===== config.mk =====
export PLATFORM = asap7
export DESIGN_NAME = id_stage_pipe
export DESIGN_NICKNAME = d
export VERILOG_FILES = /design/src/rtl/id_pkg.sv /design/src/rtl/regfile_bypass.sv /design/src/rtl/id_stage_pipe.sv
export SDC_FILE = /design/constraint.sdc
export NUM_CORES = 1
export LEC_CHECK = 0
export BUFFER_PORTS_ARGS = -buffer_cell BUFx2_ASAP7_75t_R
export CAP_MARGIN = 10
export CORE_MARGIN = 1
export CORE_UTILIZATION = 35
export CORNER = WC
export CTS_BUF_LIST = BUFx16f_ASAP7_75t_R
export CTS_CLUSTER_DIAMETER = 20
export DETAILED_ROUTE_END_ITERATION = 12
export GPL_TIMING_DRIVEN = 1
export MAX_ROUTING_LAYER = M5
export PLACE_DENSITY = 0.55
export SYNTH_ARGS = -nofsm -noshare
export SYNTH_HDL_FRONTEND = slang
export SYNTH_SLANG_ARGS = --single-unit
export TNS_END_PERCENT = 50

===== constraint.sdc =====
# times in ps, capacitances in fF
create_clock -name clk -period 610 [get_ports clk]
set_input_delay 122 -clock clk [delete_from_list [all_inputs] [get_ports clk]]
set_output_delay 122 -clock clk [all_outputs]
set_load 1 [all_outputs]

===== src/rtl/id_pkg.sv =====
// Shared definitions for the instruction-decode stage: default widths,
// decode FSM states and the opcode class that marks a two-word instruction.
package id_pkg;

  localparam int DEF_IW    = 16;
  localparam int DEF_DW    = 16;
  localparam int DEF_NREG  = 8;
  localparam int DEF_OPC_W = 5;
  localparam int DEF_SH_W  = 8;

  // The top CLASS_W opcode bits select the instruction class.
  localparam int          CLASS_W        = 2;
  localparam logic [1:0]  TWO_WORD_CLASS = 2'b10;

  typedef enum logic [0:0] {
    S_OP  = 1'b0,
    S_IMM = 1'b1
  } state_e;

endpackage


===== src/rtl/regfile_bypass.sv =====
// Register file with two combinational read ports, one write port and
// write-through bypass so a same-cycle write-back is visible to readers.
module regfile_bypass #(
  parameter int DW   = 16,
  parameter int NREG = 8,
  parameter int AW   = $clog2(NREG)
) (
  input  logic          clk,
  input  logic          rst,
  input  logic          wr_en,
  input  logic [AW-1:0] wr_addr,
  input  logic [DW-1:0] wr_data,
  input  logic [AW-1:0] rd_addr1,
  input  logic [AW-1:0] rd_addr2,
  output logic [DW-1:0] rd_data1,
  output logic [DW-1:0] rd_data2
);

  logic [DW-1:0] regs [NREG];

  always_ff @(posedge clk) begin
    if (rst) begin
      for (int i = 0; i < NREG; i++) regs[i] <= '0;
    end else if (wr_en) begin
      regs[wr_addr] <= wr_data;
    end
  end

  assign rd_data1 = (wr_en && (wr_addr == rd_addr1)) ? wr_data : regs[rd_addr1];
  assign rd_data2 = (wr_en && (wr_addr == rd_addr2)) ? wr_data : regs[rd_addr2];

endmodule


===== src/rtl/id_stage_pipe.sv =====
// Instruction-decode stage: field extraction, two-word instruction sequencing,
// register read with write-back bypass, and the ID/EX pipeline register.
module id_stage_pipe
  import id_pkg::*;
#(
  parameter int IW    = DEF_IW,
  parameter int DW    = DEF_DW,
  parameter int NREG  = DEF_NREG,
  parameter int AW    = $clog2(NREG),
  parameter int OPC_W = DEF_OPC_W,
  parameter int SH_W  = DEF_SH_W
) (
  input  logic             clk,
  input  logic             rst,
  input  logic             instr_valid,
  input  logic [IW-1:0]    instr,
  input  logic             stall,
  input  logic             flush,
  input  logic             wb_en,
  input  logic [AW-1:0]    wb_addr,
  input  logic [DW-1:0]    wb_data,
  output logic             fetch_hold,
  output logic             ex_valid,
  output logic [OPC_W-1:0] ex_opcode,
  output logic [DW-1:0]    ex_rs1_data,
  output logic [DW-1:0]    ex_rs2_data,
  output logic [AW-1:0]    ex_rd_addr,
  output logic [DW-1:0]    ex_imm,
  output logic             ex_has_imm,
  output logic [SH_W-1:0]  ex_shamt
);

  localparam int RS1_MSB = IW - OPC_W - 1;
  localparam int RS2_MSB = IW - OPC_W - AW - 1;

  state_e           state;
  logic [OPC_W-1:0] hold_opcode;
  logic [AW-1:0]    hold_rs1;
  logic [AW-1:0]    hold_rs2;
  logic [SH_W-1:0]  hold_shamt;

  logic [OPC_W-1:0] f_opcode;
  logic [AW-1:0]    f_rs1;
  logic [AW-1:0]    f_rs2;
  logic [SH_W-1:0]  f_shamt;
  logic             f_two_word;

  logic [AW-1:0]    rd_addr1;
  logic [AW-1:0]    rd_addr2;
  logic [DW-1:0]    rd_data1;
  logic [DW-1:0]    rd_data2;

  assign f_opcode   = instr[IW-1 -: OPC_W];
  assign f_rs1      = instr[RS1_MSB -: AW];
  assign f_rs2      = instr[RS2_MSB -: AW];
  assign f_shamt    = instr[SH_W-1:0];
  assign f_two_word = (instr[IW-1 -: CLASS_W] == TWO_WORD_CLASS);

  // While waiting for the immediate word, operands come from the latched
  // addresses so that write-backs during the wait are picked up.
  assign rd_addr1 = (state == S_IMM) ? hold_rs1 : f_rs1;
  assign rd_addr2 = (state == S_IMM) ? hold_rs2 : f_rs2;

  assign fetch_hold = stall;

  regfile_bypass #(
    .DW   (DW),
    .NREG (NREG),
    .AW   (AW)
  ) u_regfile (
    .clk      (clk),
    .rst      (rst),
    .wr_en    (wb_en),
    .wr_addr  (wb_addr),
    .wr_data  (wb_data),
    .rd_addr1 (rd_addr1),
    .rd_addr2 (rd_addr2),
    .rd_data1 (rd_data1),
    .rd_data2 (rd_data2)
  );

  // Priority: reset, then flush, then stall, then normal sequencing.
  // Bubbles zero the whole EX register rather than leaving stale fields.
  always_ff @(posedge clk) begin
    if (rst || flush) begin
      state       <= S_OP;
      hold_opcode <= '0;
      hold_rs1    <= '0;
      hold_rs2    <= '0;
      hold_shamt  <= '0;
      ex_valid    <= 1'b0;
      ex_opcode   <= '0;
      ex_rs1_data <= '0;
      ex_rs2_data <= '0;
      ex_rd_addr  <= '0;
      ex_imm      <= '0;
      ex_has_imm  <= 1'b0;
      ex_shamt    <= '0;
    end else if (!stall) begin
      ex_valid    <= 1'b0;
      ex_opcode   <= '0;
      ex_rs1_data <= '0;
      ex_rs2_data <= '0;
      ex_rd_addr  <= '0;
      ex_imm      <= '0;
      ex_has_imm  <= 1'b0;
      ex_shamt    <= '0;
      case (state)
        S_OP: begin
          if (instr_valid && f_two_word) begin
            hold_opcode <= f_opcode;
            hold_rs1    <= f_rs1;
            hold_rs2    <= f_rs2;
            hold_shamt  <= f_shamt;
            state       <= S_IMM;
          end else if (instr_valid) begin
            ex_valid    <= 1'b1;
            ex_opcode   <= f_opcode;
            ex_rs1_data <= rd_data1;
            ex_rs2_data <= rd_data2;
            ex_rd_addr  <= f_rs2;
            ex_shamt    <= f_shamt;
          end
        end
        S_IMM: begin
          if (instr_valid) begin
            ex_valid    <= 1'b1;
            ex_opcode   <= hold_opcode;
            ex_rs1_data <= rd_data1;
            ex_rs2_data <= rd_data2;
            ex_rd_addr  <= hold_rs2;
            ex_shamt    <= hold_shamt;
            ex_imm      <= DW'(instr);
            ex_has_imm  <= 1'b1;
            state       <= S_OP;
          end
        end
        default: state <= S_OP;
      endcase
    end
  end

endmodule

==> reports/metrics.yaml, run 1 <==
syn-num-nets: 1653
hold_path_endpoint: "hold_opcode[0]"
cts_root_cell: "BUFx16f_ASAP7_75t_R"
diodes: 0
final-setup-viol-count: 0
crit_path_cell_trace: "INVx5 -> AND2x2 -> BUFx2 -> AO21x1 -> AO22x1 -> OR3x1 -> OAI21x1 -> AO222x2"
cellLeakagePower_nw: 2631
final_setup_tns_ps: 0
gpl.final_weighted_congestion: 0.6619
yosys-top-cells-count: "227 x AO21x1_ASAP7_75t_R, 208 x DFFHQNx1_ASAP7_75t_R, 188 x BUFx2_ASAP7_75t_R"
detail_route.first_pass.iterations: 4
cts_resized: 0
yosysWarnings: 1
r2r_startpoint: "state"
result_of_the_run: "finished, final reports clean"
power.clock.fraction: 0.388
drv_slew: 0
placement.io_buffers: 107
synth-main-ff-cell: "DFFHQNx1_ASAP7_75t_R"
critPathCaptureType: "flip-flop"
detail-route-antenna-nets: 0
hold_path_class: "input port to flip-flop"
finalInstanceArea_um2: 199.7
worst-setup-path-type: "flip-flop to flip-flop"
cts_setup_buffers: 0
crit_path_start_kind: "flip-flop"
seq_power_share: 0.454
timing.clock.skew_ps: 9.082
critical-path-max-stage-delay_ps: 120
timing.hold.ws_ps: 79.68
netlist_instances: 1612
power_frac_comb: 0.158
worstPathArrival_ps: 643
max_slew.worst_pin.slew_ps: 261.2
power.switching_fraction: 0.2601
synthArstFlopShare: 0
first_global_vias: 13130
total_clock_buffers_created_by_cts: 15
chipHeight_um: 25.35
timing.slew.headroom: 0.1837
placement_rows: 86
timing.final.crit_period_ps: 559.0
yosysUniqueCellTypes: 36
synth_area_um2: 190.8
hold_buffers: 0
report.final.hold_viol_count: 0
layout-drive-gt1-share: 0.4039
ys_seq_area_frac: 0.3179
max_freq_mhz: 1789
clock_buffer_depth: 3
cpMaxStageDelayCell: "DFFHQNx3_ASAP7_75t_R"
ir_worst_vdd_mv: 1.810
maximum_fanout_along_the_worst_path: 26
net_load_switching_power_w: 0.0001930
synth_area_leader_cell: "DFFHQNx1_ASAP7_75t_R"
globalRouteOverflowTotal: 0
worst_r2r_endpoint: "ex_rs2_data[11]"
cell_int_power_w: 0.0005464
layout.nets: 1625
place_hpwl_um: 3936
synthMostInstantiatedCell: "AO21x1_ASAP7_75t_R"
timing.reg2reg.setup_slack_ps: 51
num_vias: 15830
syn2layout_area_growth_pct: 4.684
top_cell_type_s_share_of_synthesized_area: 0.3179
remaining_drc_errors: 0
die-area_um2: 642.5
grt_pass1_wl_um: 8575
length_in_cells_of_the_worst_reg_to_reg_path: 8
worst_ep_required_time_ps: 694
cts_max_level: 1
wire_per_inst_um: 3.437
vias_per_cell: 8.975
synthesis.area_per_instance_um2: 0.1184
tritoncts_sinks: 208
rsz0062_at_grt: "false"
min_from: "instr[11]"
clock_latency_ps: 97
core_area_um2: 540.4
initial_utilization: 0.3531
clk_transition_reported_paths_ps: 23
share_of_the_clock_period_used_by_the_worst_path: 0.9165
ioPinCount: 108
power-per-cell-area_nw_per_um2: 3715
drtIter0Drc: 423
drv.max_cap_violation_count: 0
synth.ff_latch_count: 208
detailed_place.area_um2: 193.2
tritoncts: "built"
global_route_usage_over_all_layers: 0.1427
number_of_stages_on_the_worst_hold_path: 2
dieWidth_um: 25.35
routed_wirelength_um: 6063
grt_max_degree: 79
synth_top_area_cells: "DFFHQNx1_ASAP7_75t_R 32%, AO21x1_ASAP7_75t_R 10%, OA211x2_ASAP7_75t_R 10%, OA21x2_ASAP7_75t_R 8.3%, BUFx2_ASAP7_75t_R 7.2%"
[kinds of logic after synthesis]
family / synth area share
simple gates: 0.1214
compound gates: 0.4290
flops: 0.3179
buf+inv: 0.1266
xor+xnor: 0.005120
[how the worst max path moves through the flow]
stage	depth (start not counted)	end	startpoint
after global placement	9	ex_rs2_data[5]	instr[6]
after global routing	8	ex_rs2_data[11]	state
after floorplan	10	ex_rs2_data[15]	instr[6]
after detailed placement	9	ex_rs2_data[5]	instr[6]
final	8	ex_rs2_data[11]	state
after CTS	8	ex_rs2_data[11]	state
[layout make-up]
| class | count | area, um2 |
|---|---|---|
| clock buffer | 18 | 5.774 |
| clock inverter | 7 | 0.7436 |
| multi-input combinational | 1009 | 106.0 |
| inverter | 182 | 8.034 |
| tap | 172 | 5.016 |
| sequential | 208 | 60.71 |
| fill | 2593 | 340.7 |
| timing repair buffer | 168 | 13.47 |
[sequential cells by signal, summed over array words and instances (netlist names), 3 cells and up]
signal and cells:
ex_imm 16, ex_rd_addr 3, ex_shamt 5, ex_rs1_data 16, ex_rs2_data 16, hold_shamt 5, hold_rs1 3, hold_rs2 3
ex_opcode 5, hold_opcode 5, u_regfile.regs 128
[layout by cell type (no fill, tap or decap), types with 4 or more instances in the layout]
cell	Yosys	layout
BUFx2_ASAP7_75t_R	188	138
AO21x1_ASAP7_75t_R	227	227
INVx2_ASAP7_75t_R	1	4
OA33x2_ASAP7_75t_R	16	16
NAND2x1_ASAP7_75t_R	28	28
OR3x1_ASAP7_75t_R	116	116
XNOR2x2_ASAP7_75t_R	4	4
AND2x2_ASAP7_75t_R	27	27
OA211x2_ASAP7_75t_R	168	168
OA21x2_ASAP7_75t_R	156	156
BUFx16f_ASAP7_75t_R	0	18
AO221x2_ASAP7_75t_R	9	9
DFFHQNx1_ASAP7_75t_R	208	205
AO221x1_ASAP7_75t_R	32	32
NOR2x1_ASAP7_75t_R	8	8
INVx1_ASAP7_75t_R	180	180
AO22x1_ASAP7_75t_R	47	47
AOI211x1_ASAP7_75t_R	14	14
AOI21x1_ASAP7_75t_R	4	4
OR2x2_ASAP7_75t_R	47	47
BUFx3_ASAP7_75t_R	21	13
AND3x1_ASAP7_75t_R	22	22
AO32x1_ASAP7_75t_R	10	10
AO222x2_ASAP7_75t_R	7	7
BUFx6f_ASAP7_75t_R	4	10
OAI21x1_ASAP7_75t_R	50	50
BUFx5_ASAP7_75t_R	0	7
[critical path, delay by kind of cell, from the launching register on]
kind | cells | cell delay (ps)
AO/OA/AOI/OAI | 4 | 176
buffers and inverters | 2 | 136
flip-flops | 1 | 120
AND/OR/NAND/NOR | 2 | 94
[power by group through the flow]
stage                     Sequential, W  Combinational, W  Clock (W)
after detailed placement       0.000347          0.000116          0
after CTS                      0.000337          0.000116   0.000290
final                          0.000337          0.000117   0.000288
after global placement         0.000347          0.000116          0
after global routing           0.000337          0.000122   0.000300
after floorplan                0.000345         0.0000980          0
[metrics by stage]
| stage | cells | power, W | util | setup slack [ps] |
|---|---|---|---|---|
| 4_1_cts | 1764 | 0.0007429 | 0.3696 | 69.18 |
| 5_1_grt | 1764 | 0.0007590 | 0.3696 | 47.01 |
| 2_1_floorplan | 1612 | 0.0004432 | - | 92.12 |
| 6_report | 1764 | 0.0007420 | 0.3696 | 50.96 |
| 3_5_place_dp | 1739 | 0.0004629 | 0.3576 | 73.48 |
| 3_3_place_gp | 1739 | 0.0004624 | 0.3576 | 70.07 |
[metal layers]
metal / wire length [um] / global-route usage / share of wire / vias to the layer above
M7: 0 / - / 0 / -
M6: 0 / - / 0 / 0
M5: 147 / 0.01869 / 0.024 / 0
M4: 689 / 0.02750 / 0.11 / 87
M3: 2790 / 0.2154 / 0.46 / 1215
M2: 2436 / 0.2709 / 0.40 / 8841
M1: - / - / - / 5689
(Power assumes the default switching activity.)
==> run 2, diff against run 1 <==
--- a/config.mk
+++ b/config.mk
@@ -15,7 +15,7 @@
 export DETAILED_ROUTE_END_ITERATION = 12
 export GPL_TIMING_DRIVEN = 1
 export MAX_ROUTING_LAYER = M5
-export PLACE_DENSITY = 0.55
+export PLACE_DENSITY = 0.57
 export SYNTH_ARGS = -nofsm -noshare
 export SYNTH_HDL_FRONTEND = slang
 export SYNTH_SLANG_ARGS = --single-unit
==> constraint.sdc (replaced) <==
# times in ps, capacitances in fF
create_clock -name clk -period 470 [get_ports clk]
set_input_delay 94 -clock clk [delete_from_list [all_inputs] [get_ports clk]]
set_output_delay 94 -clock clk [all_outputs]
set_load 1 [all_outputs]
==> run 2 against run 1 <==
  * Utilization rose by 0.79 points
  * Cell count grew 2.1%
  * Highest routed layer unchanged
  * Final area up 2.1%
  * Critical path depth did not move
  * Register-to-register slack worse by 91 ps
  * Clock skew fell by 1.2 ps
  * Combinational power rose by 34%
  * The flow now finishes with violations (setup timing)
==> reports/metrics.yaml, run 2 (synthesis results as in run 1) <==
place_hpwl_um: 4053  # +2.9%
drv.max_cap_violation_count: 0  # unchanged
length_in_cells_of_the_worst_reg_to_reg_path: 8  # unchanged
hold_path_class: "input port to flip-flop"
grt_pass1_wl_um: 8474  # -1.2%
worstPathArrival_ps: 582  # -60 ps
max_freq_mhz: 1961  # +9.6%
first_global_vias: 13240  # +0.84%
layout-drive-gt1-share: 0.4193  # +0.01538
final_core_util: 0.3775  # +0.007905
remaining_drc_errors: 0  # unchanged
layout.nets: 1663  # +2.3%
placement.io_buffers: 107  # unchanged
num_vias: 15960  # +0.83%
clk_transition_reported_paths_ps: 24  # +2 ps
die-area_um2: 642.5  # unchanged
global_route_usage_over_all_layers: 0.1400  # -0.002651
ir_worst_vdd_mv: 2.175  # +20%
net_load_switching_power_w: 0.0002495  # +29%
worst-setup-path-type: "flip-flop to flip-flop"
clock_latency_ps: 97  # about the same
detailedPlace.worstSlack_ps: -43.84  # -117.3 ps
power.switching_fraction: 0.2643  # +0.004147
result_of_the_run: "finished, violations left"
timing.clock.skew_ps: 7.864  # -1.218 ps
max_slew.worst_pin.slew_ps: 205.2  # -55.98 ps
drtIter0Drc: 404  # -4.5%
critPathCaptureType: "flip-flop"
crit_path_start_kind: "flip-flop"
detail_route.first_pass.iterations: 4  # unchanged
dieWidth_um: 25.35  # unchanged
r2r_startpoint: "state"
ioPinCount: 108  # unchanged
tritoncts_sinks: 208  # unchanged
placement_rows: 86  # unchanged
syn2layout_area_growth_pct: 6.923
timing.reg2reg.setup_slack_ps: -40  # -91 ps
violated_checks: "setup timing"
diodes: 0  # unchanged
maximum_fanout_along_the_worst_path: 27  # +3.8%
power-per-cell-area_nw_per_um2: 4627  # +25%
core_area_um2: 540.4  # unchanged
worst_ep_required_time_ps: 542  # -151 ps
number_of_stages_on_the_worst_hold_path: 3  # +1
min_from: "flush"
cellLeakagePower_nw: 2761  # +5.0%
hold_path_endpoint: "hold_opcode[4]"
rsz0062_at_grt: "true"
chipHeight_um: 25.35  # unchanged
gpl.final_weighted_congestion: 0.6814  # +2.9%
grt_max_degree: 79  # unchanged
timing.critical_path.from: "state"
wire_per_inst_um: 3.334  # -3.0%
share_of_the_clock_period_used_by_the_worst_path: 1.085  # +0.1685
report.final.hold_viol_count: 0  # unchanged
clock_buffer_depth: 3  # unchanged
largest_register_ff_count: 128  # unchanged
tritoncts: "built"
cell_int_power_w: 0.0006918  # +27%
stdcell_count: 1801  # +2.1%
detail-route-antenna-nets: 0  # unchanged
timing.final.crit_period_ps: 509.9  # -49.10 ps
final_setup_tns_ps: -1048  # -1048 ps
total_clock_buffers_created_by_cts: 15  # unchanged
final-setup-viol-count: 32  # +32
largest_register: "u_regfile.regs"
cts_root_cell: "BUFx16f_ASAP7_75t_R"
vias_per_cell: 8.863  # -1.2%
globalRouteOverflowTotal: 0  # unchanged
most-common-layout-cells: "227 x AO21x1_ASAP7_75t_R, 205 x DFFHQNx1_ASAP7_75t_R, 180 x INVx1_ASAP7_75t_R, 168 x OA211x2_ASAP7_75t_R, 156 x OA21x2_ASAP7_75t_R"
placedCellCount: 1774  # +2.0%
fin_ws_ps: -39.94  # -90.90 ps
power.clock.fraction: 0.371  # -0.017
drv_slew: 0  # unchanged
worst_r2r_endpoint: "ex_rs2_data[0]"
initial_utilization: 0.3531  # unchanged
routed_wirelength_um: 6004  # -0.97%
timing.slew.headroom: 0.3587  # +0.1749
final_common_cell: "AO21x1_ASAP7_75t_R"
seq_power_share: 0.463  # +0.009
power_frac_comb: 0.166  # +0.008
cts_max_level: 1  # unchanged
==> run 2: cell count changes in the layout (fill, tap and decap cells not counted), moves of 2 or more <==
| cell | change |
|---|---|
| BUFx5_ASAP7_75t_R | +4 |
| BUFx6f_ASAP7_75t_R | +17 |
| NAND2x2_ASAP7_75t_R | +2 |
| INVx5_ASAP7_75t_R | -2 |
| BUFx16f_ASAP7_75t_R | -2 |
| NAND2x1_ASAP7_75t_R | -2 |
| BUFx3_ASAP7_75t_R | +14 |
==> run 2: metrics by stage <==
stage / hold slack [ps] / cell area, um2 / power [W]
final: 50.83 / 204.0 / 0.0009440
after global routing: 48.19 / 204.0 / 0.0009644
after CTS: 46.53 / 203.6 / 0.0009442
after detailed placement: 82.15 / 197.2 / 0.0006042
after global placement: 81.64 / 197.2 / 0.0006032
after floorplan: 79.51 / 190.9 / 0.0005746
==> run 2: how the worst max path moves through the flow <==
stage | slack, ps | endpoint
2_1_floorplan | -30 | ex_rs1_data[10]
3_3_place_gp | -42 | ex_rs2_data[9]
3_5_place_dp | -44 | ex_rs2_data[9]
4_1_cts | -30 | ex_rs2_data[1]
5_1_grt | -43 | ex_rs1_data[11]
6_report | -40 | ex_rs2_data[0]
==> run 2: power groups by stage <==
stage | clock, W | sequential (W) | combinational, W
2_1_floorplan | 0 | 0.000448 | 0.000127
3_3_place_gp | 0 | 0.000450 | 0.000153
3_5_place_dp | 0 | 0.000450 | 0.000154
4_1_cts | 0.000352 | 0.000437 | 0.000155
5_1_grt | 0.000365 | 0.000437 | 0.000162
6_report | 0.000350 | 0.000437 | 0.000157
==> run 2: layer usage <==
layer	routed length (um)	vias to the layer above	GRT usage
M7	0	-	-
M6	0	0	-
M5	114	0	0.01581
M4	713	98	0.03081
M3	2763	1160	0.2118
M2	2411	8940	0.2641
M1	-	5765	-
==> run 2: timing repair <==
action / 4_1_cts / 5_1_grt
cloned: 0 / 1
hold buffers: 0 / 0
pin swaps: 0 / 3
setup buffers: 1 / 1
resized for setup: 15 / 4
setup endpoints to repair: 32 / 32
==> run 2: critical path, cell delays in order, from the launching register on <==
cell and delay (ps):
DFFHQNx3_ASAP7_75t_R 131, BUFx4f_ASAP7_75t_R 47, BUFx6f_ASAP7_75t_R 38, OA211x2_ASAP7_75t_R 65
AO21x1_ASAP7_75t_R 37, OA21x2_ASAP7_75t_R 37, AO221x1_ASAP7_75t_R 50, OAI21x1_ASAP7_75t_R 26
AO222x2_ASAP7_75t_R 45
==> run 2: cell type report <==
type,instances,area [um2]
Fill cell,2610,336.4
Multi-Input combinational cell,1009,106.2
Sequential cell,208,60.71
Timing Repair Buffer,206,18.12
Inverter,182,8.048
Clock buffer,16,5.132
Tap cell,172,5.016
Clock inverter,8,0.8019
==> run 3, diff against run 2 <==
--- a/config.mk
+++ b/config.mk
@@ -15,7 +15,7 @@
 export DETAILED_ROUTE_END_ITERATION = 12
 export GPL_TIMING_DRIVEN = 1
 export MAX_ROUTING_LAYER = M5
-export PLACE_DENSITY = 0.57
+export PLACE_DENSITY_LB_ADDON = 0.15
 export SYNTH_ARGS = -nofsm -noshare
 export SYNTH_HDL_FRONTEND = slang
 export SYNTH_SLANG_ARGS = --single-unit
==> constraint.sdc (replaced) <==
# times in ps, capacitances in fF
create_clock -name clk -period 470 [get_ports clk]
set_input_delay 94 -clock clk [delete_from_list [all_inputs] [get_ports clk]]
set_output_delay 94 -clock clk [all_outputs]
set_load 10 [all_outputs]
==> run 3 against run 2 <==
  * The flow still finishes with violations (setup timing)
  * Final area increased by 1.1%
  * Total power increased by 3.7%
  * Cell count increased by 0.67%
  * Die area unchanged
  * Count of clock-buffer cells in the layout increased by 2
  * Global-route usage increased by 0.28 points
  * Critical path depth unchanged
  * Sequential share of layout area decreased by 0.33 points
  * Hold slack improved by 3.9 ps
  * Clock power increased by 6.9%
  * Critical endpoint is now ex_rs1_data[10]
==> reports/metrics.yaml, run 3 (synthesis results as in run 1) <==
dieWidth_um: 25.35  # unchanged
final-setup-viol-count: 32  # unchanged
result_of_the_run: "finished, violations left"
grt_pass1_wl_um: 8604  # +1.5%
power-per-cell-area_nw_per_um2: 4745  # +2.6%
hold_buffers: 0  # unchanged
grt_max_degree: 79  # unchanged
total_clock_buffers_created_by_cts: 15  # unchanged
detail-route-antenna-nets: 0  # unchanged
core_area_um2: 540.4  # unchanged
tritoncts: "built"
final_common_cell: "AO21x1_ASAP7_75t_R"
design_power_total_w: 0.0009790  # +3.7%
stdcell_count: 1813  # +0.67%
global_route_usage_over_all_layers: 0.1428  # +0.002809
largest_register_ff_count: 128  # unchanged
initial_utilization: 0.3531  # unchanged
clock_buffer_depth: 3  # unchanged
crit_path_start_kind: "flip-flop"
cts_max_level: 1  # unchanged
violated_checks: "setup timing"
tritoncts_sinks: 208  # unchanged
ioPinCount: 108  # unchanged
ir_worst_vdd_mv: 2.661  # +22%
timing.final.crit_period_ps: 520.0  # +10.05 ps
final_setup_tns_ps: -1332  # -283.8 ps
remaining_drc_errors: 0  # unchanged
critPathCaptureType: "flip-flop"
clock_latency_ps: 95  # -2 ps
timing.hold.ws_ps: 54.74  # +3.901 ps
wire_per_inst_um: 3.357  # +0.69%
drtIter0Drc: 464  # +15%
diodes: 0  # unchanged
gpl.final_weighted_congestion: 0.6538  # -4.1%
share_of_the_clock_period_used_by_the_worst_path: 1.106  # +0.02137
cellLeakagePower_nw: 2810  # +1.7%
worst-setup-path-type: "flip-flop to flip-flop"
timing.clock.skew_ps: 8.172  # +0.3082 ps
report.final.hold_viol_count: 0  # unchanged
die-area_um2: 642.5  # unchanged
cts_root_cell: "BUFx16f_ASAP7_75t_R"
num_vias: 15740  # -1.4%
chipHeight_um: 25.35  # unchanged
timing.slew.headroom: 0.2391  # -0.1196
drv_slew: 0  # unchanged
worst_ep_required_time_ps: 541  # about the same
fin_ws_ps: -49.99  # -10.05 ps
clk_transition_reported_paths_ps: 23  # -2 ps
max_slew.worst_pin.slew_ps: 243.5  # +38.27 ps
layout-drive-gt1-share: 0.4254  # +0.006075
max_freq_mhz: 1923  # -1.9%
largest_register: "u_regfile.regs"
most-common-layout-cells: "226 x AO21x1_ASAP7_75t_R, 205 x DFFHQNx1_ASAP7_75t_R, 180 x INVx1_ASAP7_75t_R, 168 x OA211x2_ASAP7_75t_R, 156 x OA21x2_ASAP7_75t_R"
maximum_fanout_along_the_worst_path: 21  # -22%
layout.nets: 1674  # +0.66%
syn2layout_area_growth_pct: 8.123
placement.io_buffers: 107  # unchanged
placedCellCount: 1781  # +0.39%
vias_per_cell: 8.684  # -2.0%
place_hpwl_um: 4177  # +3.1%
worstPathArrival_ps: 591  # +9 ps
first_global_vias: 13140  # -0.76%
routed_wirelength_um: 6086  # +1.4%
detailedPlace.worstSlack_ps: -51.53  # -7.699 ps
rsz0062_at_grt: "true"
globalRouteOverflowTotal: 0  # unchanged
drv.max_cap_violation_count: 0  # unchanged
placement_rows: 86  # unchanged
hold_path_class: "input port to flip-flop"
detail_route.first_pass.iterations: 4  # unchanged
==> run 3: layer usage <==
metal	wire length, um	GRT usage	vias up
M1	-	-	5790
M2	2515	0.2725	8880
M3	2855	0.2191	1024
M4	626	0.02582	50
M5	89	0.01424	0
M6	0	-	0
M7	0	-	-
==> run 3: metrics by stage <==
| step | cell area (um2) | utilization |
|---|---|---|
| after floorplan | 190.9 | - |
| after CTS | 205.9 | 0.3811 |
| after global placement | 198.0 | 0.3663 |
| final | 206.3 | 0.3818 |
| after detailed placement | 198.0 | 0.3663 |
| after global routing | 206.3 | 0.3818 |
==> run 3: path summary, 6_finish.rpt <==
| path | start | to | slack [ps] | cells after the start |
|---|---|---|---|---|
| setup / recovery | state | ex_rs1_data[10] | -50 | 8 |
| hold / removal | instr[13] | hold_opcode[2] | 55 | 2 |
| setup reg to reg | state | ex_rs1_data[10] | -50 | 8 |
| hold reg to reg | hold_opcode[4] | hold_opcode[4] | 82 | 1 |
==> run 3: what timing repair did <==
action | CTS | global route
resized for setup | 20 | 12
gates cloned | 4 | 1
setup buffers | 2 | 0
pin swaps | 4 | 3
endpoints found under the setup margin | 32 | 63
==> run 3: cell type report <==
type	instances	area, um2
repair buffers	215	19.32
clock buffers	18	5.774
fillers	2662	334.1
well taps	172	5.016
multi-input cells	1011	106.7
clock inverters	7	0.7290
flip-flops and latches	208	60.71
inverters	182	8.048
==> run 3: worst max-delay path, cell delays in order, from the launching register on <==
cell                  delay, ps
DFFHQNx3_ASAP7_75t_R        122
INVx5_ASAP7_75t_R            37
BUFx4f_ASAP7_75t_R           52
OA211x2_ASAP7_75t_R          66
AO21x1_ASAP7_75t_R           40
OA21x2_ASAP7_75t_R           29
OA33x2_ASAP7_75t_R           58
AOI211x1_ASAP7_75t_R         33
OA211x2_ASAP7_75t_R          50
==> run 3: where the power goes <==
part | internal, W | switching [W] | total (W)
clock | 0.000211 | 0.000163 | 0.000374
combinational | 0.0000768 | 0.0000888 | 0.000168
sequential | 0.000427 | 0.00000935 | 0.000437
total | 0.000715 | 0.000261 | 0.000979
